--- src/rtl/pipeline_ctrl_pkg.sv ---
// Shared encodings for the pipeline sequencer: stage-control bus values and
// sequencer FSM states.
package pipeline_ctrl_pkg;

    typedef logic [1:0] ctrl_wire_bus_t;

    localparam ctrl_wire_bus_t CTRL_STATE_Default = 2'd0;
    localparam ctrl_wire_bus_t CTRL_STATE_Bubble  = 2'd1;
    localparam ctrl_wire_bus_t CTRL_STATE_Block   = 2'd2;

    localparam logic [1:0] PCTRL_RUN      = 2'd0;
    localparam logic [1:0] PCTRL_MEM_WAIT = 2'd1;
    localparam logic [1:0] PCTRL_FLUSH    = 2'd2;

    localparam int FLUSH_CNT_W = 3;

endpackage

--- src/rtl/pipeline_ctrl_if.sv ---
// Bundle of hazard inputs and stage-control outputs between the core datapath
// (master) and the pipeline sequencer (slave).
interface pipeline_ctrl_if #(
    parameter int CNT_W = 32
);
    import pipeline_ctrl_pkg::*;

    logic [4:0]     id_rs1_addr_i;
    logic [4:0]     id_rs2_addr_i;
    logic           id_rs1_ren_i;
    logic           id_rs2_ren_i;
    logic [4:0]     ex_rd_addr_i;
    logic           ex_wreg_i;
    logic           ex_load_i;
    logic           ex_branch_taken_i;
    logic           mem_req_i;
    logic           mem_ready_i;
    logic           pc_wen_o;
    logic           redirect_o;
    ctrl_wire_bus_t ctrl_if_id_o;
    ctrl_wire_bus_t ctrl_id_ex_o;
    ctrl_wire_bus_t ctrl_ex_mem_o;
    ctrl_wire_bus_t ctrl_mem_wb_o;
    logic [CNT_W-1:0] stall_cycles_o;

    modport master (
        output id_rs1_addr_i, id_rs2_addr_i, id_rs1_ren_i, id_rs2_ren_i,
               ex_rd_addr_i, ex_wreg_i, ex_load_i, ex_branch_taken_i,
               mem_req_i, mem_ready_i,
        input  pc_wen_o, redirect_o, ctrl_if_id_o, ctrl_id_ex_o,
               ctrl_ex_mem_o, ctrl_mem_wb_o, stall_cycles_o
    );

    modport slave (
        input  id_rs1_addr_i, id_rs2_addr_i, id_rs1_ren_i, id_rs2_ren_i,
               ex_rd_addr_i, ex_wreg_i, ex_load_i, ex_branch_taken_i,
               mem_req_i, mem_ready_i,
        output pc_wen_o, redirect_o, ctrl_if_id_o, ctrl_id_ex_o,
               ctrl_ex_mem_o, ctrl_mem_wb_o, stall_cycles_o
    );

endinterface

--- src/rtl/pipeline_ctrl_hazard_detect.sv ---
// Load-use comparator: an EX load whose rd feeds a source read by the ID
// instruction. Kept standalone so the forwarding unit can reuse it.
module hazard_detect (
    input  logic [4:0] id_rs1_addr_i,
    input  logic [4:0] id_rs2_addr_i,
    input  logic       id_rs1_ren_i,
    input  logic       id_rs2_ren_i,
    input  logic [4:0] ex_rd_addr_i,
    input  logic       ex_wreg_i,
    input  logic       ex_load_i,
    output logic       load_use_o
);

    logic rs1_hit;
    logic rs2_hit;

    assign rs1_hit    = id_rs1_ren_i && (id_rs1_addr_i == ex_rd_addr_i);
    assign rs2_hit    = id_rs2_ren_i && (id_rs2_addr_i == ex_rd_addr_i);
    // x0 is hardwired zero, so a load targeting it never creates a dependency.
    assign load_use_o = ex_load_i && ex_wreg_i && (ex_rd_addr_i != 5'd0)
                        && (rs1_hit || rs2_hit);

endmodule

--- src/rtl/pipeline_ctrl.sv ---
// Pipeline sequencer: Mealy stage control for load-use stalls, redirect
// flush tails and multi-cycle memory freezes, plus a saturating stall counter.
module pipeline_ctrl
    import pipeline_ctrl_pkg::*;
#(
    parameter int FLUSH_CYCLES = 1,
    parameter int CNT_W        = 32
) (
    input  logic             clk,
    input  logic             rst,
    pipeline_ctrl_if.slave   bus
);

    logic [1:0]             state_q, state_d;
    logic [FLUSH_CNT_W-1:0] flush_cnt_q, flush_cnt_d;
    logic [CNT_W-1:0]       stall_cnt_q, stall_cnt_d;
    logic                   load_use;
    logic                   mem_stall;
    logic                   pc_wen;

    hazard_detect u_hazard_detect (
        .id_rs1_addr_i (bus.id_rs1_addr_i),
        .id_rs2_addr_i (bus.id_rs2_addr_i),
        .id_rs1_ren_i  (bus.id_rs1_ren_i),
        .id_rs2_ren_i  (bus.id_rs2_ren_i),
        .ex_rd_addr_i  (bus.ex_rd_addr_i),
        .ex_wreg_i     (bus.ex_wreg_i),
        .ex_load_i     (bus.ex_load_i),
        .load_use_o    (load_use)
    );

    // A ready in the same cycle as the request completes it without a stall.
    assign mem_stall = !bus.mem_ready_i &&
                       ((state_q == PCTRL_MEM_WAIT) || bus.mem_req_i);

    always_comb begin
        state_d           = state_q;
        flush_cnt_d       = flush_cnt_q;
        pc_wen            = 1'b1;
        bus.redirect_o    = 1'b0;
        bus.ctrl_if_id_o  = CTRL_STATE_Default;
        bus.ctrl_id_ex_o  = CTRL_STATE_Default;
        bus.ctrl_ex_mem_o = CTRL_STATE_Default;
        bus.ctrl_mem_wb_o = CTRL_STATE_Default;

        if (mem_stall) begin
            pc_wen            = 1'b0;
            bus.ctrl_if_id_o  = CTRL_STATE_Block;
            bus.ctrl_id_ex_o  = CTRL_STATE_Block;
            bus.ctrl_ex_mem_o = CTRL_STATE_Block;
            bus.ctrl_mem_wb_o = CTRL_STATE_Bubble;
            state_d           = PCTRL_MEM_WAIT;
        end else begin
            // Completion cycle behaves like RUN but resumes any pending tail.
            if (state_q == PCTRL_MEM_WAIT)
                state_d = (flush_cnt_q != '0) ? PCTRL_FLUSH : PCTRL_RUN;

            if (bus.ex_branch_taken_i) begin
                bus.redirect_o   = 1'b1;
                bus.ctrl_if_id_o = CTRL_STATE_Bubble;
                bus.ctrl_id_ex_o = CTRL_STATE_Bubble;
                flush_cnt_d      = FLUSH_CNT_W'(FLUSH_CYCLES);
                state_d          = (FLUSH_CYCLES > 0) ? PCTRL_FLUSH : PCTRL_RUN;
            end else if (state_q == PCTRL_FLUSH) begin
                bus.ctrl_if_id_o = CTRL_STATE_Bubble;
                flush_cnt_d      = (flush_cnt_q != '0) ? flush_cnt_q - 1'b1 : '0;
                if (flush_cnt_q <= FLUSH_CNT_W'(1))
                    state_d = PCTRL_RUN;
            end else if (load_use) begin
                pc_wen           = 1'b0;
                bus.ctrl_if_id_o = CTRL_STATE_Block;
                bus.ctrl_id_ex_o = CTRL_STATE_Bubble;
            end
        end

        // Reset forces a safe all-bubble pipe regardless of the flop contents.
        if (!rst) begin
            pc_wen            = 1'b0;
            bus.redirect_o    = 1'b0;
            bus.ctrl_if_id_o  = CTRL_STATE_Bubble;
            bus.ctrl_id_ex_o  = CTRL_STATE_Bubble;
            bus.ctrl_ex_mem_o = CTRL_STATE_Bubble;
            bus.ctrl_mem_wb_o = CTRL_STATE_Bubble;
        end
    end

    always_comb begin
        stall_cnt_d = stall_cnt_q;
        if (!pc_wen && (stall_cnt_q != '1))
            stall_cnt_d = stall_cnt_q + 1'b1;
    end

    always_ff @(posedge clk or negedge rst) begin
        if (!rst) begin
            state_q     <= PCTRL_RUN;
            flush_cnt_q <= '0;
            stall_cnt_q <= '0;
        end else begin
            state_q     <= state_d;
            flush_cnt_q <= flush_cnt_d;
            stall_cnt_q <= stall_cnt_d;
        end
    end

    assign bus.pc_wen_o       = pc_wen;
    assign bus.stall_cycles_o = stall_cnt_q;

endmodule

--- src/flat_wrapper.sv ---
// flat-port wrapper written by rule: the top's interface ports become plain ports
module pipeline_ctrl_flat import pipeline_ctrl_pkg::*;
#(
    parameter int FLUSH_CYCLES = 1,
    parameter int CNT_W        = 32
)
  (clk, rst, bus_id_rs1_addr_i, bus_id_rs2_addr_i, bus_id_rs1_ren_i, bus_id_rs2_ren_i, bus_ex_rd_addr_i, bus_ex_wreg_i, bus_ex_load_i, bus_ex_branch_taken_i, bus_mem_req_i, bus_mem_ready_i, bus_pc_wen_o, bus_redirect_o, bus_ctrl_if_id_o, bus_ctrl_id_ex_o, bus_ctrl_ex_mem_o, bus_ctrl_mem_wb_o, bus_stall_cycles_o);
  pipeline_ctrl_if #(.CNT_W(CNT_W)) bus_i ();
  input  logic clk;
  input  logic rst;
  input wire logic [$bits(bus_i.id_rs1_addr_i)-1:0] bus_id_rs1_addr_i;
  input wire logic [$bits(bus_i.id_rs2_addr_i)-1:0] bus_id_rs2_addr_i;
  input wire logic [$bits(bus_i.id_rs1_ren_i)-1:0] bus_id_rs1_ren_i;
  input wire logic [$bits(bus_i.id_rs2_ren_i)-1:0] bus_id_rs2_ren_i;
  input wire logic [$bits(bus_i.ex_rd_addr_i)-1:0] bus_ex_rd_addr_i;
  input wire logic [$bits(bus_i.ex_wreg_i)-1:0] bus_ex_wreg_i;
  input wire logic [$bits(bus_i.ex_load_i)-1:0] bus_ex_load_i;
  input wire logic [$bits(bus_i.ex_branch_taken_i)-1:0] bus_ex_branch_taken_i;
  input wire logic [$bits(bus_i.mem_req_i)-1:0] bus_mem_req_i;
  input wire logic [$bits(bus_i.mem_ready_i)-1:0] bus_mem_ready_i;
  output wire logic [$bits(bus_i.pc_wen_o)-1:0] bus_pc_wen_o;
  output wire logic [$bits(bus_i.redirect_o)-1:0] bus_redirect_o;
  output wire logic [$bits(bus_i.ctrl_if_id_o)-1:0] bus_ctrl_if_id_o;
  output wire logic [$bits(bus_i.ctrl_id_ex_o)-1:0] bus_ctrl_id_ex_o;
  output wire logic [$bits(bus_i.ctrl_ex_mem_o)-1:0] bus_ctrl_ex_mem_o;
  output wire logic [$bits(bus_i.ctrl_mem_wb_o)-1:0] bus_ctrl_mem_wb_o;
  output wire logic [$bits(bus_i.stall_cycles_o)-1:0] bus_stall_cycles_o;
  assign bus_i.id_rs1_addr_i = bus_id_rs1_addr_i;
  assign bus_i.id_rs2_addr_i = bus_id_rs2_addr_i;
  assign bus_i.id_rs1_ren_i = bus_id_rs1_ren_i;
  assign bus_i.id_rs2_ren_i = bus_id_rs2_ren_i;
  assign bus_i.ex_rd_addr_i = bus_ex_rd_addr_i;
  assign bus_i.ex_wreg_i = bus_ex_wreg_i;
  assign bus_i.ex_load_i = bus_ex_load_i;
  assign bus_i.ex_branch_taken_i = bus_ex_branch_taken_i;
  assign bus_i.mem_req_i = bus_mem_req_i;
  assign bus_i.mem_ready_i = bus_mem_ready_i;
  assign bus_pc_wen_o = bus_i.pc_wen_o;
  assign bus_redirect_o = bus_i.redirect_o;
  assign bus_ctrl_if_id_o = bus_i.ctrl_if_id_o;
  assign bus_ctrl_id_ex_o = bus_i.ctrl_id_ex_o;
  assign bus_ctrl_ex_mem_o = bus_i.ctrl_ex_mem_o;
  assign bus_ctrl_mem_wb_o = bus_i.ctrl_mem_wb_o;
  assign bus_stall_cycles_o = bus_i.stall_cycles_o;
  pipeline_ctrl #(.FLUSH_CYCLES(FLUSH_CYCLES), .CNT_W(CNT_W)) u_core (.clk(clk), .rst(rst), .bus(bus_i));
endmodule
--- config.mk ---
export PLATFORM = asap7
export DESIGN_NAME = pipeline_ctrl_flat
export DESIGN_NICKNAME = d
export VERILOG_FILES = /design/src/rtl/pipeline_ctrl_pkg.sv /design/src/rtl/pipeline_ctrl_if.sv /design/src/rtl/pipeline_ctrl_hazard_detect.sv /design/src/rtl/pipeline_ctrl.sv /design/src/flat_wrapper.sv
export SDC_FILE = /design/constraint.sdc
export NUM_CORES = 1
export LEC_CHECK = 0
export BUFFER_PORTS_ARGS = -buffer_cell BUFx2_ASAP7_75t_R
export CORE_ASPECT_RATIO = 1.4
export CORE_MARGIN = 1.5
export CORE_UTILIZATION = 35
export CORNER = TC
export CTS_CLUSTER_SIZE = 25
export DETAILED_ROUTE_END_ITERATION = 6
export GPL_TIMING_DRIVEN = 0
export SETUP_SLACK_MARGIN = 15.0
export SLEW_MARGIN = 25
export SYNTH_ARGS = -nofsm -noshare
export SYNTH_HDL_FRONTEND = slang
export SYNTH_SLANG_ARGS = --single-unit
export TNS_END_PERCENT = 1
--- constraint.sdc ---
# times in ps, capacitances in fF
create_clock -name clk -period 355 [get_ports clk]
set_clock_uncertainty 15 [all_clocks]
set_input_delay 35.5 -clock clk [delete_from_list [all_inputs] [get_ports clk]]
set_output_delay 35.5 -clock clk [all_outputs]
set_load 0.5 [all_outputs]
--- asap7_excerpts/config.mk ---
# Excerpt of asap7/config.mk
# The design's config.mk overrides what is set with ?=.
export DONT_USE_CELLS          = *x1p*_ASAP7* *xp*_ASAP7*
export DONT_USE_CELLS          += SDF* ICG*
export PLACE_DENSITY ?= 0.60
export MIN_ROUTING_LAYER       ?= M2
export MIN_CLK_ROUTING_LAYER   ?= M4
export MAX_ROUTING_LAYER       ?= M7
--- asap7_excerpts/tech.lef ---
# Excerpt of asap7/lef/asap7_tech_1x_201209.lef
LAYER M1
  TYPE ROUTING ;
  DIRECTION VERTICAL ;
  PITCH 0.036 ;
  WIDTH 0.018 ;
END M1
LAYER M2
  TYPE ROUTING ;
  DIRECTION HORIZONTAL ;
  WIDTH 0.018 ;
  PITCH 0.045 0.036 ;
END M2
LAYER M3
  TYPE ROUTING ;
  DIRECTION VERTICAL ;
  PITCH 0.036 ;
  WIDTH 0.018 ;
END M3
LAYER M4
  TYPE ROUTING ;
  DIRECTION HORIZONTAL ;
  PITCH 0.048 ;
  WIDTH 0.024 ;
END M4
LAYER M5
  TYPE ROUTING ;
  DIRECTION VERTICAL ;
  PITCH 0.048 ;
  WIDTH 0.024 ;
END M5
LAYER M6
  TYPE ROUTING ;
  DIRECTION HORIZONTAL ;
  PITCH 0.064 ;
  WIDTH 0.032 ;
END M6
LAYER M7
  TYPE ROUTING ;
  DIRECTION VERTICAL ;
  PITCH 0.064 ;
  WIDTH 0.032 ;
  TYPE ROUTING ;
  DIRECTION VERTICAL ;
END M7
# Excerpt of asap7/lef/asap7sc7p5t_28_R_1x_220121a.lef
SITE asap7sc7p5t
  CLASS CORE ;
  SIZE 0.054 BY 0.270 ;
END asap7sc7p5t
--- asap7_excerpts/setRC.tcl ---
# Excerpt of asap7/setRC.tcl
# kohm/um and fF/um, for estimates until the routed wires are extracted.
set_layer_rc -layer M2 -resistance 4.62311E-02 -capacitance 1.84542E-01
set_layer_rc -layer M3 -resistance 3.63251E-02 -capacitance 1.53955E-01
set_layer_rc -layer M4 -resistance 2.03083E-02 -capacitance 1.89434E-01
set_layer_rc -layer M5 -resistance 1.93005E-02 -capacitance 1.71593E-01
set_layer_rc -layer M6 -resistance 1.18619E-02 -capacitance 1.76146E-01
set_layer_rc -layer M7 -resistance 1.25311E-02 -capacitance 1.47030E-01
set_wire_rc -signal -resistance 3.23151E-02 -capacitance 1.73323E-01
set_wire_rc -clock -resistance 5.13971E-02 -capacitance 1.44549E-01
--- asap7_excerpts/cells.lib ---
/* Excerpt of the cell library that the flow read, with its values unchanged. Cells: for some kinds
   of gate, the type with the most instances after synthesis of the first run. Some cells of the
   worst setup path after synthesis of the first run are included. Some of that path's arcs have
   their delay table, with only the index points near the path's slews and loads. Units and nominal
   conditions, the same in each file, are given once. Everything else is left out. */
/* asap7/lib/NLDM/asap7sc7p5t_INVBUF_RVT_TT_nldm_220122.lib.gz */
library (asap7sc7p5t_INVBUF_RVT_TT_nldm_211120) {
  delay_model : table_lookup;
  capacitive_load_unit (1,ff);
  leakage_power_unit : "1pW";
  time_unit : "1ps";
  voltage_unit : "1V";
  nom_temperature : 25;
  nom_voltage : 0.7;
  operating_conditions (PVT_0P7V_25C) {
    process : 1;
    temperature : 25;
    voltage : 0.7;
  }
  lu_table_template (delay_template_7x7_x1) {
    variable_1 : input_net_transition;
    variable_2 : total_output_net_capacitance;
  }
  cell (BUFx2_ASAP7_75t_R) {
    area : 0.0729;
    pin (Y) {
      direction : output;
      function : "A";
      timing () {
        related_pin : "A";
        timing_sense : positive_unate;
        timing_type : combinational;
        cell_fall (delay_template_7x7_x1) {
          index_1 ("10, 20");
          index_2 ("2.88, 5.76");
          values ( \
            "23.2247, 28.4881", \
            "26.8191, 32.0155" \
          );
        }
      }
    }
    pin (A) {
      direction : input;
      capacitance : 0.534279;
    }
  }
  cell (INVx1_ASAP7_75t_R) {
    area : 0.04374;
    leakage_power () {
      value : 51.1588;
    }
    pin (Y) {
      direction : output;
      function : "!A";
    }
    pin (A) {
      direction : input;
      capacitance : 0.619928;
    }
  }
}
/* asap7/lib/NLDM/asap7sc7p5t_SEQ_RVT_TT_nldm_220123.lib */
library (asap7sc7p5t_SEQ_RVT_TT_nldm_220123) {
  lu_table_template (delay_template_7x7) {
    variable_1 : input_net_transition;
    variable_2 : total_output_net_capacitance;
  }
  cell (DFFASRHQNx1_ASAP7_75t_R) {
    area : 0.37908;
    leakage_power () {
      value : 288.555;
    }
    pin (QN) {
      direction : output;
      function : "IQN";
      timing () {
        related_pin : "CLK";
        timing_sense : non_unate;
        timing_type : rising_edge;
        cell_fall (delay_template_7x7) {
          index_1 ("5, 10, 20");
          index_2 ("2.88, 5.76, 11.52");
          values ( \
            "67.2161, 80.6453, 102.26", \
            "68.9454, 82.3745, 103.994", \
            "72.3062, 85.7377, 107.359" \
          );
        }
      }
    }
    pin (CLK) {
      direction : input;
      capacitance : 0.462899;
    }
    pin (D) {
      direction : input;
      capacitance : 0.561679;
    }
    pin (RESETN) {
      direction : input;
      capacitance : 0.73979;
    }
    pin (SETN) {
      direction : input;
      capacitance : 1.07945;
    }
    ff (IQN,IQNN) {
      clear : "!SETN";
      clocked_on : "CLK";
      next_state : "!D";
      preset : "!RESETN";
    }
  }
}
/* asap7/lib/NLDM/asap7sc7p5t_SIMPLE_RVT_TT_nldm_211120.lib.gz */
library (asap7sc7p5t_SIMPLE_RVT_TT_nldm_211120) {
  lu_table_template (delay_template_7x7_x1) {
    variable_1 : input_net_transition;
    variable_2 : total_output_net_capacitance;
  }
  cell (AND2x2_ASAP7_75t_R) {
    area : 0.08748;
    leakage_power () {
      value : 149.786;
    }
    pin (Y) {
      direction : output;
      function : "(A * B)";
    }
    pin (A) {
      direction : input;
      capacitance : 0.483326;
    }
    pin (B) {
      direction : input;
      capacitance : 0.526322;
    }
  }
  cell (NOR2x1_ASAP7_75t_R) {
    area : 0.08748;
    pin (Y) {
      direction : output;
      function : "(!A * !B)";
      timing () {
        related_pin : "B";
        timing_sense : negative_unate;
        timing_type : combinational;
        cell_rise (delay_template_7x7_x1) {
          index_1 ("10, 20");
          index_2 ("1.44, 2.88, 5.76");
          values ( \
            "12.7294, 18.3724, 29.6078", \
            "15.8252, 21.623, 32.8967" \
          );
        }
      }
    }
    pin (A) {
      direction : input;
      capacitance : 1.00136;
    }
    pin (B) {
      direction : input;
      capacitance : 1.01718;
    }
  }
  cell (OR3x1_ASAP7_75t_R) {
    area : 0.08748;
    leakage_power () {
      value : 98.7865;
    }
    pin (Y) {
      direction : output;
      function : "(A) + (B) + (C)";
    }
    pin (A) {
      direction : input;
      capacitance : 0.591509;
    }
    pin (B) {
      direction : input;
      capacitance : 0.553062;
    }
    pin (C) {
      direction : input;
      capacitance : 0.553348;
    }
  }
  cell (OR5x1_ASAP7_75t_R) {
    area : 0.11664;
    pin (Y) {
      direction : output;
      function : "(A) + (B) + (C) + (D) + (E)";
      timing () {
        related_pin : "E";
        timing_sense : positive_unate;
        timing_type : combinational;
        cell_fall (delay_template_7x7_x1) {
          index_1 ("10, 20");
          index_2 ("0.72, 1.44");
          values ( \
            "46.5301, 51.051", \
            "48.4148, 52.9409" \
          );
        }
      }
    }
    pin (A) {
      direction : input;
      capacitance : 0.516661;
    }
    pin (B) {
      direction : input;
      capacitance : 0.469667;
    }
    pin (C) {
      direction : input;
      capacitance : 0.468006;
    }
    pin (D) {
      direction : input;
      capacitance : 0.468636;
    }
    pin (E) {
      direction : input;
      capacitance : 0.505944;
    }
  }
  cell (XNOR2x2_ASAP7_75t_R) {
    area : 0.16038;
    leakage_power () {
      value : 236.537;
    }
    pin (Y) {
      direction : output;
      function : "(A * B) + (!A * !B)";
    }
    pin (A) {
      direction : input;
      capacitance : 0.972655;
    }
    pin (B) {
      direction : input;
      capacitance : 0.940348;
    }
  }
}
Word-level counts from Yosys, hierarchy flattened:

Index checks and enable logic that the tools add are counted.

* add/sub/neg operators: 2
* shift operators: 0
* muxes and demuxes: 31
* reduce and logical (&&, ||, !) cells: 15
* equality and inequality tests: 5
* bitwise operators: 1
* $lt $le $gt $ge: 1
* divide/modulo/power cells: 0
* multiply operators: 0

Operators with widths (count)
* $mux 2: 17
* $add 32x1->32 const B: 1
* $ne 32x32->1 const B: 1
* $mux 1: 11
* $eq 5x5->1: 2
* $mux 3: 3
* $logic_and 1x1->1: 7
* $reduce_bool 5->1: 1
* $le 3x1->1 const B: 1
* $reduce_bool 3->1: 1
* $sub 3x1->3 const B: 1
* $eq 2x1->1 const B: 1
* $eq 2x2->1 const B: 1
* $logic_not 1->1: 2
* $logic_or 1x1->1: 2
* $reduce_and 2->1: 1
* $reduce_bool 2->1: 1
* $not 1->1: 1

* logic and storage cells: 58
* output and inout port bits: 42
* bits in latches: 0
* bits of input ports: 24
* memories kept: 0
* ROM bits: 0
* memory bits (writable): 0
* flip-flop bits (word level): 37

Depth between registers and ports, before layout:

Gate-level depths: netlist of the first run.

* depth after elaboration: 11
* gate-level depth with buffers: 9
* depth with buffers taken out: 7

Hierarchy:

A second synthesis of the first run with hierarchy kept.

* cells, all modules: 217
* area, all modules: 31.726 µm²

By module, submodules not included
* pipeline_ctrl: area each 29.408 µm², sequential area each 14.026 µm², times used 1, cells each 200
* hazard_detect: area each 2.318 µm², sequential area each 0.000 µm², times used 1, cells each 17

Worst setup path before layout of the first run:

OpenSTA, ideal clock, no wires.

* path type: register -> register
* from: register u_core.stall_cnt_q[1], in the netlist u_core.bus.stall_cycles_o[1]
* to: register u_core.stall_cnt_q[26], in the netlist u_core.bus.stall_cycles_o[26]
* slack: -31.5 ps
* period minus slack after synthesis: 386.5 ps
* required time: 311.4 ps
* buffers on the path: 1
* library setup time: 28.6 ps
* arrival: 342.9 ps
* stages on the path, launching flop included: 9
* cells stage by stage: DFFASRHQNx1 > OR3x1 > OR3x1 > BUFx2 > OR3x1 > OR2x2 > OR5x1 > NOR2x1 > XNOR2x1

* cells in the longest elaborated chain, start to end: 2
* elaborated cells on any way between the ends: 3
* those cells by class: 1 x add/sub; 1 x eq/ne; 1 x reduce/logical

RTL lines
* start, declared: line pipeline_ctrl.sv:16 `logic [CNT_W-1:0] stall_cnt_q, stall_cnt_d;`
* start signal, assigned: line pipeline_ctrl.sv:101 `stall_cnt_q <= stall_cnt_d;`
* parallel branches: the longest is 2 deep, another holds $add 32x1->32

Several ways; the timed one is not identified.
A chain may end at the register's enable or synchronous reset.

Worst setup path in the final report of the first run:

* from: register u_core.stall_cnt_q[22], in the netlist u_core.bus.stall_cycles_o[22]
* to: register u_core.stall_cnt_q[28], in the netlist u_core.bus.stall_cycles_o[28]

Same word-level chain as after synthesis.

Cells and area after synthesis of the first run, for the excerpt's cell types:

Cells by type
* INVx1: count 41, area 1.793 µm²
* DFFASRHQNx1: count 37, area 14.026 µm²
* XNOR2x2: count 23, area 3.689 µm²
* OR3x1: count 20, area 1.750 µm²
* AND2x2: count 10, area 0.875 µm²
* NOR2x1: count 6, area 0.525 µm²
* OR5x1: count 5, area 0.583 µm²
* BUFx2: count 4, area 0.292 µm²
* other types (21): count 73, area 8.136 µm²
* all cells: count 219, area 31.668 µm²

Cell delays on the worst setup path before layout of the first run:

OpenSTA, ideal clock, no wires.

* path type: register -> register
* launch clock arrival: 0.0 ps

Arcs
* DFFASRHQNx1: timing arc CLK to QN, edges rise to fall, input slew 0.0 ps, fanout 4, output load 2.98 fF, cell delay 65.9 ps, arrival at the output 65.9 ps
* OR3x1: timing arc B to Y, edges fall to fall, input slew 38.8 ps, fanout 5, output load 3.32 fF, cell delay 46.4 ps, arrival at the output 112.3 ps
* OR3x1: timing arc B to Y, edges fall to fall, input slew 29.3 ps, fanout 1, output load 0.53 fF, cell delay 32.1 ps, arrival at the output 144.4 ps
* BUFx2: timing arc A to Y, edges fall to fall, input slew 11.0 ps, fanout 9, output load 5.52 fF, cell delay 28.4 ps, arrival at the output 172.8 ps
* OR3x1: timing arc C to Y, edges fall to fall, input slew 22.9 ps, fanout 5, output load 3.29 fF, cell delay 42.7 ps, arrival at the output 215.5 ps
* OR2x2: timing arc A to Y, edges fall to fall, input slew 29.0 ps, fanout 5, output load 3.21 fF, cell delay 33.4 ps, arrival at the output 248.9 ps
* OR5x1: timing arc E to Y, edges fall to fall, input slew 17.3 ps, fanout 1, output load 1.01 fF, cell delay 49.8 ps, arrival at the output 298.7 ps
* NOR2x1: timing arc B to Y, edges fall to rise, input slew 18.7 ps, fanout 2, output load 2.64 fF, cell delay 20.3 ps, arrival at the output 319.0 ps
* XNOR2x1: timing arc B to Y, edges rise to rise, input slew 28.5 ps, fanout 1, output load 0.56 fF, cell delay 24.0 ps, arrival at the output 342.9 ps

* arrival: 342.9 ps
* required time: 311.4 ps
* slack: -31.5 ps

==> results of run 1 <==
[path summary, 6_finish.rpt]
| kind | start | endpoint | slack [ps] | depth (start not counted) |
|---|---|---|---|---|
| max in group asynchronous | rst | u_core.bus.stall_cycles_o[24] | 251 | 3 |
| worst min register to register | u_core.bus.stall_cycles_o[31] | u_core.bus.stall_cycles_o[31] | 44 | 1 |
| worst max-delay path | u_core.bus.stall_cycles_o[22] | u_core.bus.stall_cycles_o[28] | -18 | 8 |
| worst max register to register | u_core.bus.stall_cycles_o[22] | u_core.bus.stall_cycles_o[28] | -18 | 8 |
| worst min-delay path | rst | u_core.state_q[1] | -0.9 | 3 |
| min in group clk | bus_mem_req_i | u_core.state_q[1] | 9 | 4 |
[final cells by class]
class	count	area share, %
tap	82	5.51
clock buffer	6	1.58
inverter	41	4.13
timing repair buffer	88	15.4
sequential	37	32.3
buffer	8	1.98
tie	38	3.83
clock inverter	2	0.369
multi-input combinational	131	34.9
[synth_stat cells]
| cell | instances |
|---|---|
| BUFx6f | 2 |
| OA22x2 | 1 |
| BUFx3 | 2 |
| NOR3x1 | 1 |
| OA211x2 | 3 |
| OR4x1 | 14 |
| AND4x1 | 2 |
| NAND2x2 | 1 |
| BUFx2 | 4 |
| XNOR2x2 | 23 |
| AO21x1 | 7 |
| OR3x1 | 20 |
| AOI22x1 | 2 |
| OA21x2 | 3 |
| NOR2x2 | 1 |
| AND2x2 | 10 |
| OR5x1 | 5 |
| AND3x1 | 2 |
| XNOR2x1 | 6 |
| NOR2x1 | 6 |
| INVx1 | 41 |
| DFFASRHQNx1 | 37 |
| OR2x2 | 3 |
| AO32x1 | 2 |
| OAI21x1 | 8 |
| TIELOx1 | 1 |
| NAND2x1 | 5 |
| AOI21x1 | 6 |
| TIEHIx1 | 1 |
[cell families (layout without fill, tap and decap cells)]
family / after synthesis / in the layout / synth area share [%]
and+or+nand+nor: 70 / 70 / 21.1
AOI/OAI and AO/OA: 32 / 32 / 11.3
xor gates and xnor gates: 29 / 29 / 15.0
other: 2 / 38 / 0.276
DFF: 37 / 37 / 44.3
buffers and inverters: 49 / 145 / 8.06
[flip-flops by register name (all words and copies together), names as in the netlist]
signal	cells
u_core.bus.stall_cycles_o	32
u_core.flush_cnt_q	3
u_core.state_q	2
[report_power, final]
group | leakage, nW | internal [mW] | total [mW] | switching [mW]
Clock | 1.01 | 0.0374 | 0.0803 | 0.0429
Combinational | 27.8 | 0.0659 | 0.118 | 0.0525
Sequential | 6.56 | 0.118 | 0.128 | 0.00999
[worst register-to-register path, stage delays in order (launching register included)]
cell         delay, ps
DFFASRHQNx1         65
OR5x1               59
OR5x1               50
OR4x1               43
OA22x2              31
NAND2x2             18
BUFx6f              26
OR3x1               22
OA211x2             28
[timing repair]
| item | 4_1_cts | 5_1_grt |
|---|---|---|
| endpoints found under the setup margin | 31 | 32 |
| pin swaps | 20 | 6 |
| gates resized for setup | 5 | 1 |
| endpoints found under the hold margin | 37 | 0 |
| cloned | 1 | 0 |
| hold buffers | 6 | 0 |
| setup buffers | 17 | 0 |
[routing by layer]
metal	routed length (um)	share of wire, %	vias up
M6	0	0	0
M5	42	6.1	0
M4	60	8.7	42
M7	0	0	-
M1	-	-	932
M2	245	35	1343
M3	344	50	146
[per-stage QoR]
step                      total power [mW]  hold slack (ps)  std cells  setup WS [ps]  instance area, sq um
after floorplan                      0.200           -0.663        255          -19.4                  33.3
after detailed placement             0.233             44.8        401          -43.6                  40.3
after CTS                            0.330             1.09        433          -17.1                  43.4
after global routing                 0.339             1.50        433          -26.7                  43.4
after global placement               0.232             44.2        401          -40.9                  40.3
final                                0.326           -0.870        433          -18.1                  43.4
==> results.json, run 1 <==
{
  "floorplan.io_pins": 66,
  "nets": 374,
  "track_usage_pct": 5.36,
  "grt_pass1_wl_mm": 1.12,
  "vias": 2463,
  "dr.pass1.iters": 3,
  "cp_max_fo": 10,
  "arrival_ps": 398,
  "nFillCells": 519,
  "synth_top_area_share_pct": 44.3,
  "crit_family": "simple AND/OR/NAND/NOR gates",
  "fp-row-count": 41,
  "synth_seq_cells": 37,
  "power.density_mw_per_mm2": 7520,
  "portBuffers": 64,
  "die_w_um": 11.0,
  "seq_area_frac_synth_pct": 44.3,
  "drv_slew": 0,
  "place_hpwl_um": 514,
  "period_share_pct": 105,
  "syn_inst": 219,
  "clock_sinks": 37,
  "hold_viol": 2,
  "grt_start_max_net_pins": 35,
  "diodes": 0,
  "finalWirelength_um": 692,
  "maxCapViolations": 0,
  "coreArea_sq_um": 88.5,
  "grt_pass1_vias": 2336,
  "use_m4_pct": 2.10,
  "setup_viol": 31,
  "drc": 0,
  "synth_area_sq_um": 31.7,
  "final_common_cell": "BUFx2",
  "top_usage_layer": "M2",
  "numCtsBuffers": 5,
  "required_ps": 380,
  "p_leak_nw": 35.4,
  "yosysUniqueCellTypes": 29,
  "min-delay-path-class": "in -> async",
  "grt_use_m3_pct": 10.8,
  "m2_usage_pct": 10.9,
  "ys.warnings.count": 1,
  "fmax_mhz": 2680,
  "synth_top_area_cell": "DFFASRHQNx1",
  "regArea_sq_um": 14.0,
  "gp_congestion": 0.518,
  "start_util_pct": 35.8,
  "fin_ws_ps": -18.1,
  "final_layout_size_suffix_gt1_share_pct": 43.0,
  "cts_tree": "done",
  "slowest_delay_ps": 65,
  "start_kind": "flop",
  "rsz0062_at_grt": "true",
  "clk_path_buf_depth": 2,
  "routedWlPerCell_um": 1.60,
  "violations": "hold timing, setup timing",
  "die-area_sq_um": 157,
  "status": "complete, but fails checks",
  "multi_input_area_sq_um": 15.1,
  "fin_util_pct": 49.1,
  "drt_iter0_drc": 52,
  "worst_pin_slew_ps": 159,
  "fin_worst_hold_slack_ps": -0.870,
  "clk_latency_ps": 56,
  "critPathCaptureType": "flop",
  "via_per_inst": 5.69,
  "cp_cell_sequence": "OR5x1 -> OR5x1 -> OR4x1 -> OA22x2 -> NAND2x2 -> BUFx6f -> OR3x1 -> OA211x2",
  "path_class": "reg -> reg",
  "ant_nets": 0,
  "clock_tree.root_cell": "BUFx4",
  "slew_headroom_pct": 50.2,
  "cp_common_cell": "OR5x1",
  "syn2layout_area_growth_pct": 37.1,
  "ir_drop_mv": 2.95,
  "avgSynthCellArea_sq_um": 0.145,
  "tns_ps": -369,
  "overflow": 0,
  "path_clk_slew_ps": 23,
  "finalCriticalPeriod_ps": 373,
  "crit_slowest_cell": "DFFASRHQNx1",
  "cp_num_buf_inv": 1,
  "final_cell_mix": "BUFx2, INVx1, DFFASRHQNx1, TIEHIx1, XNOR2x2",
  "cts_max_level": 2,
  "die_y_um": 14.3,
  "yosys-top-cells-area": "DFFASRHQNx1, XNOR2x2, INVx1, OR3x1, OR4x1"
}
Power figures use the tool's default switching activity.
==> run 2, diff against run 1 <==
--- a/config.mk
+++ b/config.mk
@@ -12,7 +12,6 @@
 export CORNER = TC
 export CTS_CLUSTER_SIZE = 25
 export DETAILED_ROUTE_END_ITERATION = 6
-export GPL_TIMING_DRIVEN = 0
 export SETUP_SLACK_MARGIN = 15.0
 export SLEW_MARGIN = 25
 export SYNTH_ARGS = -nofsm -noshare
==> run 2 against run 1 <==
  * The run still ends with hold timing, setup timing unresolved
  * Via count fell by 3.4%
  * Global-route usage rose by 0.11 points
  * Power rose by 1.1%
  * Hold slack got worse by 3.7 ps
  * Sequential power barely moved
  * Non-clock buffer count rose by 9
  * Worst setup slack improved by 11 ps
  * First-iteration DRC count rose by 1.9%
  * Core utilization rose by 0.91 points
  * Flip-flop and latch count did not move
  * Sequential share of layout area fell by 0.59 points
  * Register-to-register slack improved by 11 ps
  * Largest cell class unchanged
  * Highest routed layer unchanged
==> results.json, run 2 (synthesized netlist as in run 1, its figures left out) <==
{
  "floorplan.io_pins": 66,
  "path_class": "reg -> reg",
  "maxCapViolations": 0,
  "final_common_cell": "BUFx2",
  "track_usage_pct": 5.47,
  "dpl-instance-area_sq_um": 42.6,
  "final_cell_mix": "BUFx2, INVx1, BUFx3, DFFASRHQNx1, TIEHIx1",
  "drc": 0,
  "post-place-cells": 427,
  "portBuffers": 64,
  "nFillCells": 474,
  "place_ws_ps": -9.41,
  "nets": 383,
  "period_share_pct": 102,
  "fmax_mhz": 2760,
  "overflow": 0,
  "largest_reg_flops": 32,
  "die_w_um": 11.0,
  "start_kind": "flop",
  "cp_max_fo": 7,
  "required_ps": 378,
  "gp_congestion": 0.553,
  "finalCriticalPeriod_ps": 362,
  "coreArea_sq_um": 88.5,
  "power.density_mw_per_mm2": 7460,
  "place_hpwl_um": 554,
  "grt_pass1_vias": 2410,
  "hold_viol": 15,
  "final_layout_size_suffix_gt1_share_pct": 44.2,
  "dr.pass1.iters": 3,
  "cts_tree": "done",
  "fp-row-count": 41,
  "fin_ws_ps": -7.18,
  "min-delay-path-class": "in -> async",
  "worst_pin_slew_ps": 123,
  "status": "complete, but fails checks",
  "clk_latency_ps": 56,
  "clock_sinks": 37,
  "p_leak_nw": 37.2,
  "ant_nets": 0,
  "setup_viol": 7,
  "path_clk_slew_ps": 25,
  "die_y_um": 14.3,
  "cp_cell_sequence": "OR5x1 -> OR5x1 -> OR4x1 -> OA22x2 -> NAND2x2 -> BUFx6f -> OR3x1 -> OA211x2",
  "numCtsBuffers": 5,
  "ir_drop_mv": 3.05,
  "slew_headroom_pct": 61.7,
  "clk_path_buf_depth": 2,
  "power_mw": 0.330,
  "grt_start_max_net_pins": 41,
  "violations": "hold timing, setup timing",
  "rsz0062_at_grt": "true",
  "cts_max_level": 2,
  "arrival_ps": 385,
  "layout.cells.non_filler": 442,
  "diodes": 0,
  "fin_worst_hold_slack_ps": -4.58,
  "regArea_sq_um": 14.0,
  "crit_family": "simple AND/OR/NAND/NOR gates",
  "routedWlPerCell_um": 1.53,
  "finalWirelength_um": 677,
  "via_per_inst": 5.38,
  "slowest_delay_ps": 64,
  "stdcell_area_sq_um": 44.2,
  "start_util_pct": 35.8,
  "die-area_sq_um": 157,
  "drv_slew": 0,
  "grt_pass1_wl_mm": 1.14,
  "cp_common_cell": "OR5x1",
  "multi_input_area_sq_um": 15.1,
  "clock_tree.root_cell": "BUFx4",
  "crit_slowest_cell": "DFFASRHQNx1",
  "vias": 2379,
  "cp_num_buf_inv": 1,
  "critPathCaptureType": "flop",
  "syn2layout_area_growth_pct": 39.6,
  "drt_iter0_drc": 53
}
run 2: area by class of cell:
type                    count  share of cell area [%]
inverters                  41                    4.06
multi-input cells         131                    34.2
flip-flops and latches     37                    31.7
well taps                  82                    5.41
clock inverters             2                   0.330
repair buffers            105                    18.9
clock buffers               6                    1.62
tie cells                  38                    3.76
run 2: worst register-to-register path, delay by kind of cell (launching register included):
family,cells,stage delay [ps]
DFF,1,64
and+or+nand+nor,5,181
AOI/OAI and AO/OA,2,58
buffers and inverters,1,26
run 2: layer usage:
layer  wire [um]  up-vias  GRT usage [%]
M7             0        -              0
M6             0        0              0
M5            40        0           2.28
M4            47       42           2.03
M3           356      110           11.7
M2           233     1274           10.7
M1             -      953              -
run 2: power breakdown:
group | total [mW] | internal (mW) | switching [mW]
Sequential | 0.127 | 0.118 | 0.00964
Combinational | 0.120 | 0.0668 | 0.0530
Clock | 0.0827 | 0.0395 | 0.0432
run 2: path summary, 6_finish.rpt:
check	start	endpoint	slack (ps)	cells past startpoint
max	u_core.bus.stall_cycles_o[22]	u_core.bus.stall_cycles_o[28]	-7	8
min	rst	u_core.bus.stall_cycles_o[24]	-5	2
max reg2reg	u_core.bus.stall_cycles_o[22]	u_core.bus.stall_cycles_o[28]	-7	8
min reg2reg	u_core.bus.stall_cycles_o[31]	u_core.bus.stall_cycles_o[31]	45	1
max in group asynchronous	rst	u_core.bus.stall_cycles_o[31]	294	2
min in group clk	bus_mem_req_i	u_core.state_q[1]	7	4
run 2: what timing repair did:
item	4_1_cts	5_1_grt
hold buffers	2	0
hold endpoints to repair	4	0
setup endpoints to repair	31	31
gates resized for setup	3	0
cloned	2	0
setup buffers	3	0
pin swaps	18	5
run 2: per-stage QoR:
stage / utilization (%) / setup TNS [ps]
floorplan: - / -365
global placement: 48.2 / -19.6
detailed placement: 48.2 / -102
CTS: 50.0 / -41.4
global route: 50.0 / -180
finish: 50.0 / -24.6
==> run 3, diff against run 2 <==
--- a/config.mk
+++ b/config.mk
@@ -7,7 +7,6 @@
 export LEC_CHECK = 0
 export BUFFER_PORTS_ARGS = -buffer_cell BUFx2_ASAP7_75t_R
 export CORE_ASPECT_RATIO = 1.4
-export CORE_MARGIN = 1.5
 export CORE_UTILIZATION = 35
 export CORNER = TC
 export CTS_CLUSTER_SIZE = 25
@@ -16,5 +15,7 @@
 export SLEW_MARGIN = 25
 export SYNTH_ARGS = -nofsm -noshare
 export SYNTH_HDL_FRONTEND = slang
+export SYNTH_HIERARCHICAL = 1
+export SYNTH_MINIMUM_KEEP_SIZE = 0
 export SYNTH_SLANG_ARGS = --single-unit
 export TNS_END_PERCENT = 1
==> constraint.sdc (replaced) <==
# times in ps, capacitances in fF
create_clock -name clk -period 385 [get_ports clk]
set_clock_uncertainty 15 [all_clocks]
set_input_delay 38.5 -clock clk [delete_from_list [all_inputs] [get_ports clk]]
set_output_delay 38.5 -clock clk [all_outputs]
set_load 0.5 [all_outputs]
==> run 3 against run 2 <==
  * The run ends with hold timing unresolved
  * Largest power group unchanged
  * Highest routed layer unchanged
  * Critical path depth fell by 1
  * Sequential power rose by 24%
  * Critical endpoint is now u_core/bus.stall_cycles_o[31]
  * Clock-buffer cell count rose by 1
  * Hold slack improved by 1.8 ps
  * Cell area fell by 3.5%
  * Flip-flop and latch count did not move
  * Worst setup slack improved by 28 ps
  * Core utilization fell by 1.7 points
==> results.json, run 3 <==
{
  "synth_commonest_cells": "INVx1, DFFASRHQNx1, XNOR2x2, OR4x1, OR3x1",
  "start_util_pct": 35.9,
  "syn_inst": 217,
  "pwr-share-comb_pct": 40.0,
  "dr.pass1.iters": 4,
  "p_leak_nw": 28.9,
  "drc": 0,
  "portBuffers": 64,
  "drv_slew": 0,
  "syn2layout_area_growth_pct": 34.5,
  "maxCapViolations": 0,
  "power_frac_clock_pct": 19.0,
  "die-area_sq_um": 133,
  "tns_ps": 0,
  "path_clk_slew_ps": 21,
  "synth_area_sq_um": 31.7,
  "power.density_mw_per_mm2": 9020,
  "yosys-top-cells-area": "DFFASRHQNx1, XNOR2x2, INVx1, OR4x1, OR3x1",
  "internal_power_mw": 0.261,
  "clk_latency_ps": 56,
  "grt_pass1_wl_mm": 1.07,
  "ant_nets": 0,
  "rsz0062_at_grt": "true",
  "finalWirelength_um": 667,
  "worst_pin_slew_ps": 132,
  "required_ps": 408,
  "stdcell_area_sq_um": 42.7,
  "die_w_um": 10.0,
  "fin_util_pct": 48.2,
  "ys.warnings.count": 34,
  "slew_headroom_pct": 58.8,
  "fmax_mhz": 2750,
  "cts_max_level": 2,
  "rr_endpoint": "u_core/bus.stall_cycles_o[31]",
  "seqPwrFrac_pct": 41.0,
  "synthAdderAreaFrac_pct": 0,
  "finalCriticalPeriod_ps": 364,
  "final_cell_mix": "BUFx2, INVx1, DFFASRHQNx1, TIEHIx1, XNOR2x2",
  "die_y_um": 13.3,
  "clock_sinks": 37,
  "post-place-cells": 410,
  "cp_num_buf_inv": 1,
  "grt_pass1_vias": 2276,
  "period_share_pct": 94.6,
  "synth_seq_cells": 37,
  "cp_max_fo": 4,
  "final_common_cell": "BUFx2",
  "largest_reg_flops": 32,
  "min-delay-path-class": "in -> async",
  "async_reset_ff_share_pct": 100,
  "multi_input_area_sq_um": 15.3,
  "track_usage_pct": 6.28,
  "synth_comb_area_leader": "simple AND/OR/NAND/NOR gates",
  "overflow": 0,
  "yosysUniqueCellTypes": 28,
  "grt_start_max_net_pins": 41,
  "swShare_pct": 32.2,
  "nFillCells": 507,
  "place_ws_ps": -9.48,
  "clock_tree.root_cell": "BUFx4",
  "critPathCaptureType": "flop",
  "seq_area_frac_synth_pct": 44.2,
  "nets": 365,
  "fp-row-count": 41,
  "cp_cell_sequence": "OR3x1 -> OR4x1 -> OR3x1 -> OR4x1 -> BUFx3 -> OR5x1 -> OAI21x1",
  "arrival_ps": 387,
  "synth_top_area_cell": "DFFASRHQNx1",
  "synth_xor_area_share_pct": 17.3,
  "reg2reg_setup_slack_ps": 21,
  "path_class": "reg -> reg",
  "net-switching-power_mw": 0.124,
  "vias": 2371,
  "floorplan.io_pins": 66,
  "place_hpwl_um": 550,
  "violations": "hold timing",
  "layout.cells.non_filler": 424,
  "fin_worst_hold_slack_ps": -2.74,
  "start_kind": "flop",
  "ctsResizeCount": 0,
  "routedWlPerCell_um": 1.57,
  "diodes": 0,
  "final_layout_size_suffix_gt1_share_pct": 42.1,
  "regArea_sq_um": 14.0,
  "via_per_inst": 5.59,
  "drt_iter0_drc": 46,
  "synth_compound_area_share_pct": 9.60,
  "crit_family": "simple AND/OR/NAND/NOR gates",
  "status": "complete, but fails checks",
  "holdBufCountCts": 0,
  "yosysMostFrequentCell": "INVx1",
  "synthFlopType": "DFFASRHQNx1",
  "numCtsBuffers": 5,
  "crit_cells": 7,
  "dpl-instance-area_sq_um": 41.3,
  "hold_viol": 7,
  "setup_viol": 0,
  "dr_wl_m3_um": 339,
  "fin_ws_ps": 20.8,
  "cts_tree": "done",
  "avgSynthCellArea_sq_um": 0.146,
  "gp_congestion": 0.580,
  "ir_drop_mv": 2.16,
  "slowest_delay_ps": 63,
  "clk_path_buf_depth": 2,
  "worstRegToRegCells": 7,
  "route.m4.wl_um": 73,
  "synth_top_area_share_pct": 44.2,
  "coreArea_sq_um": 88.5,
  "crit_slowest_cell": "DFFASRHQNx1",
  "r2r_start": "u_core/bus.stall_cycles_o[5]",
  "synth-simple-area-share_pct": 21.4,
  "m2_length_um": 234
}
-- run 3: cell count changes after synthesis, sizes merged, moves of 4 or more --
cell and delta:
AND2 -7, NAND2 -4, OA21 +4, OR3 -4
OR5 +5, XNOR2 +5
-- run 3: worst max-delay path by stage --
stage / start / end
3_5_place_dp: bus_ex_rd_addr_i[4] / u_core/bus.stall_cycles_o[17]
4_1_cts: u_core/bus.stall_cycles_o[8] / u_core/bus.stall_cycles_o[17]
6_report: u_core/bus.stall_cycles_o[5] / u_core/bus.stall_cycles_o[31]
2_1_floorplan: bus_ex_rd_addr_i[3] / u_core/bus.stall_cycles_o[31]
3_3_place_gp: bus_ex_rd_addr_i[3] / u_core/bus.stall_cycles_o[17]
5_1_grt: u_core/bus.stall_cycles_o[6] / u_core/bus.stall_cycles_o[31]
-- run 3: cell type report --
class / instances / share of cell area, %
clock buffer: 7 / 1.78
sequential: 37 / 32.9
clock inverter: 1 / 0.171
multi-input combinational: 131 / 35.9
timing repair buffer: 86 / 15.4
tap: 82 / 5.60
tie: 38 / 3.89
inverter: 42 / 4.34
-- run 3: cell families (layout without fill, tap and decap cells) --
| logic type | Yosys count | count (layout) |
|---|---|---|
| other cells | 2 | 38 |
| simple gates | 69 | 69 |
| xor+xnor | 34 | 34 |
| buf+inv | 47 | 136 |
| flops | 37 | 37 |
| compound gates | 28 | 28 |
-- run 3: repair_timing --
| item | 4_1_cts | 5_1_grt |
|---|---|---|
| endpoints found under the setup margin | 3 | 3 |
| setup buffers | 2 | 4 |
| cloned | 0 | 0 |
| endpoints found under the hold margin | 0 | 0 |
| pin swaps | 2 | 4 |
-- run 3: per-stage QoR --
step	hold slack [ps]	power (mW)
4_1_cts	0.195	0.382
6_report	-2.74	0.385
3_3_place_gp	45.0	0.306
5_1_grt	0.471	0.400
2_1_floorplan	2.34	0.248
3_5_place_dp	45.2	0.307
-- run 3: routing by layer --
layer	up-vias	share of wire (%)	track usage, %
M7	-	0	0
M6	0	0	0
M5	0	2.8	2.01
M4	26	11	3.53
M3	125	51	13.1
M2	1289	35	12.1
M1	931	-	-
-- run 3: power by group through the flow --
stage                     clock network, mW  logic, mW  registers, mW
after CTS                            0.0748      0.149          0.158
final                                0.0731      0.154          0.158
after floorplan                           0     0.0879          0.161
after global placement                    0      0.145          0.161
after global routing                 0.0782      0.162          0.160
after detailed placement                  0      0.146          0.161
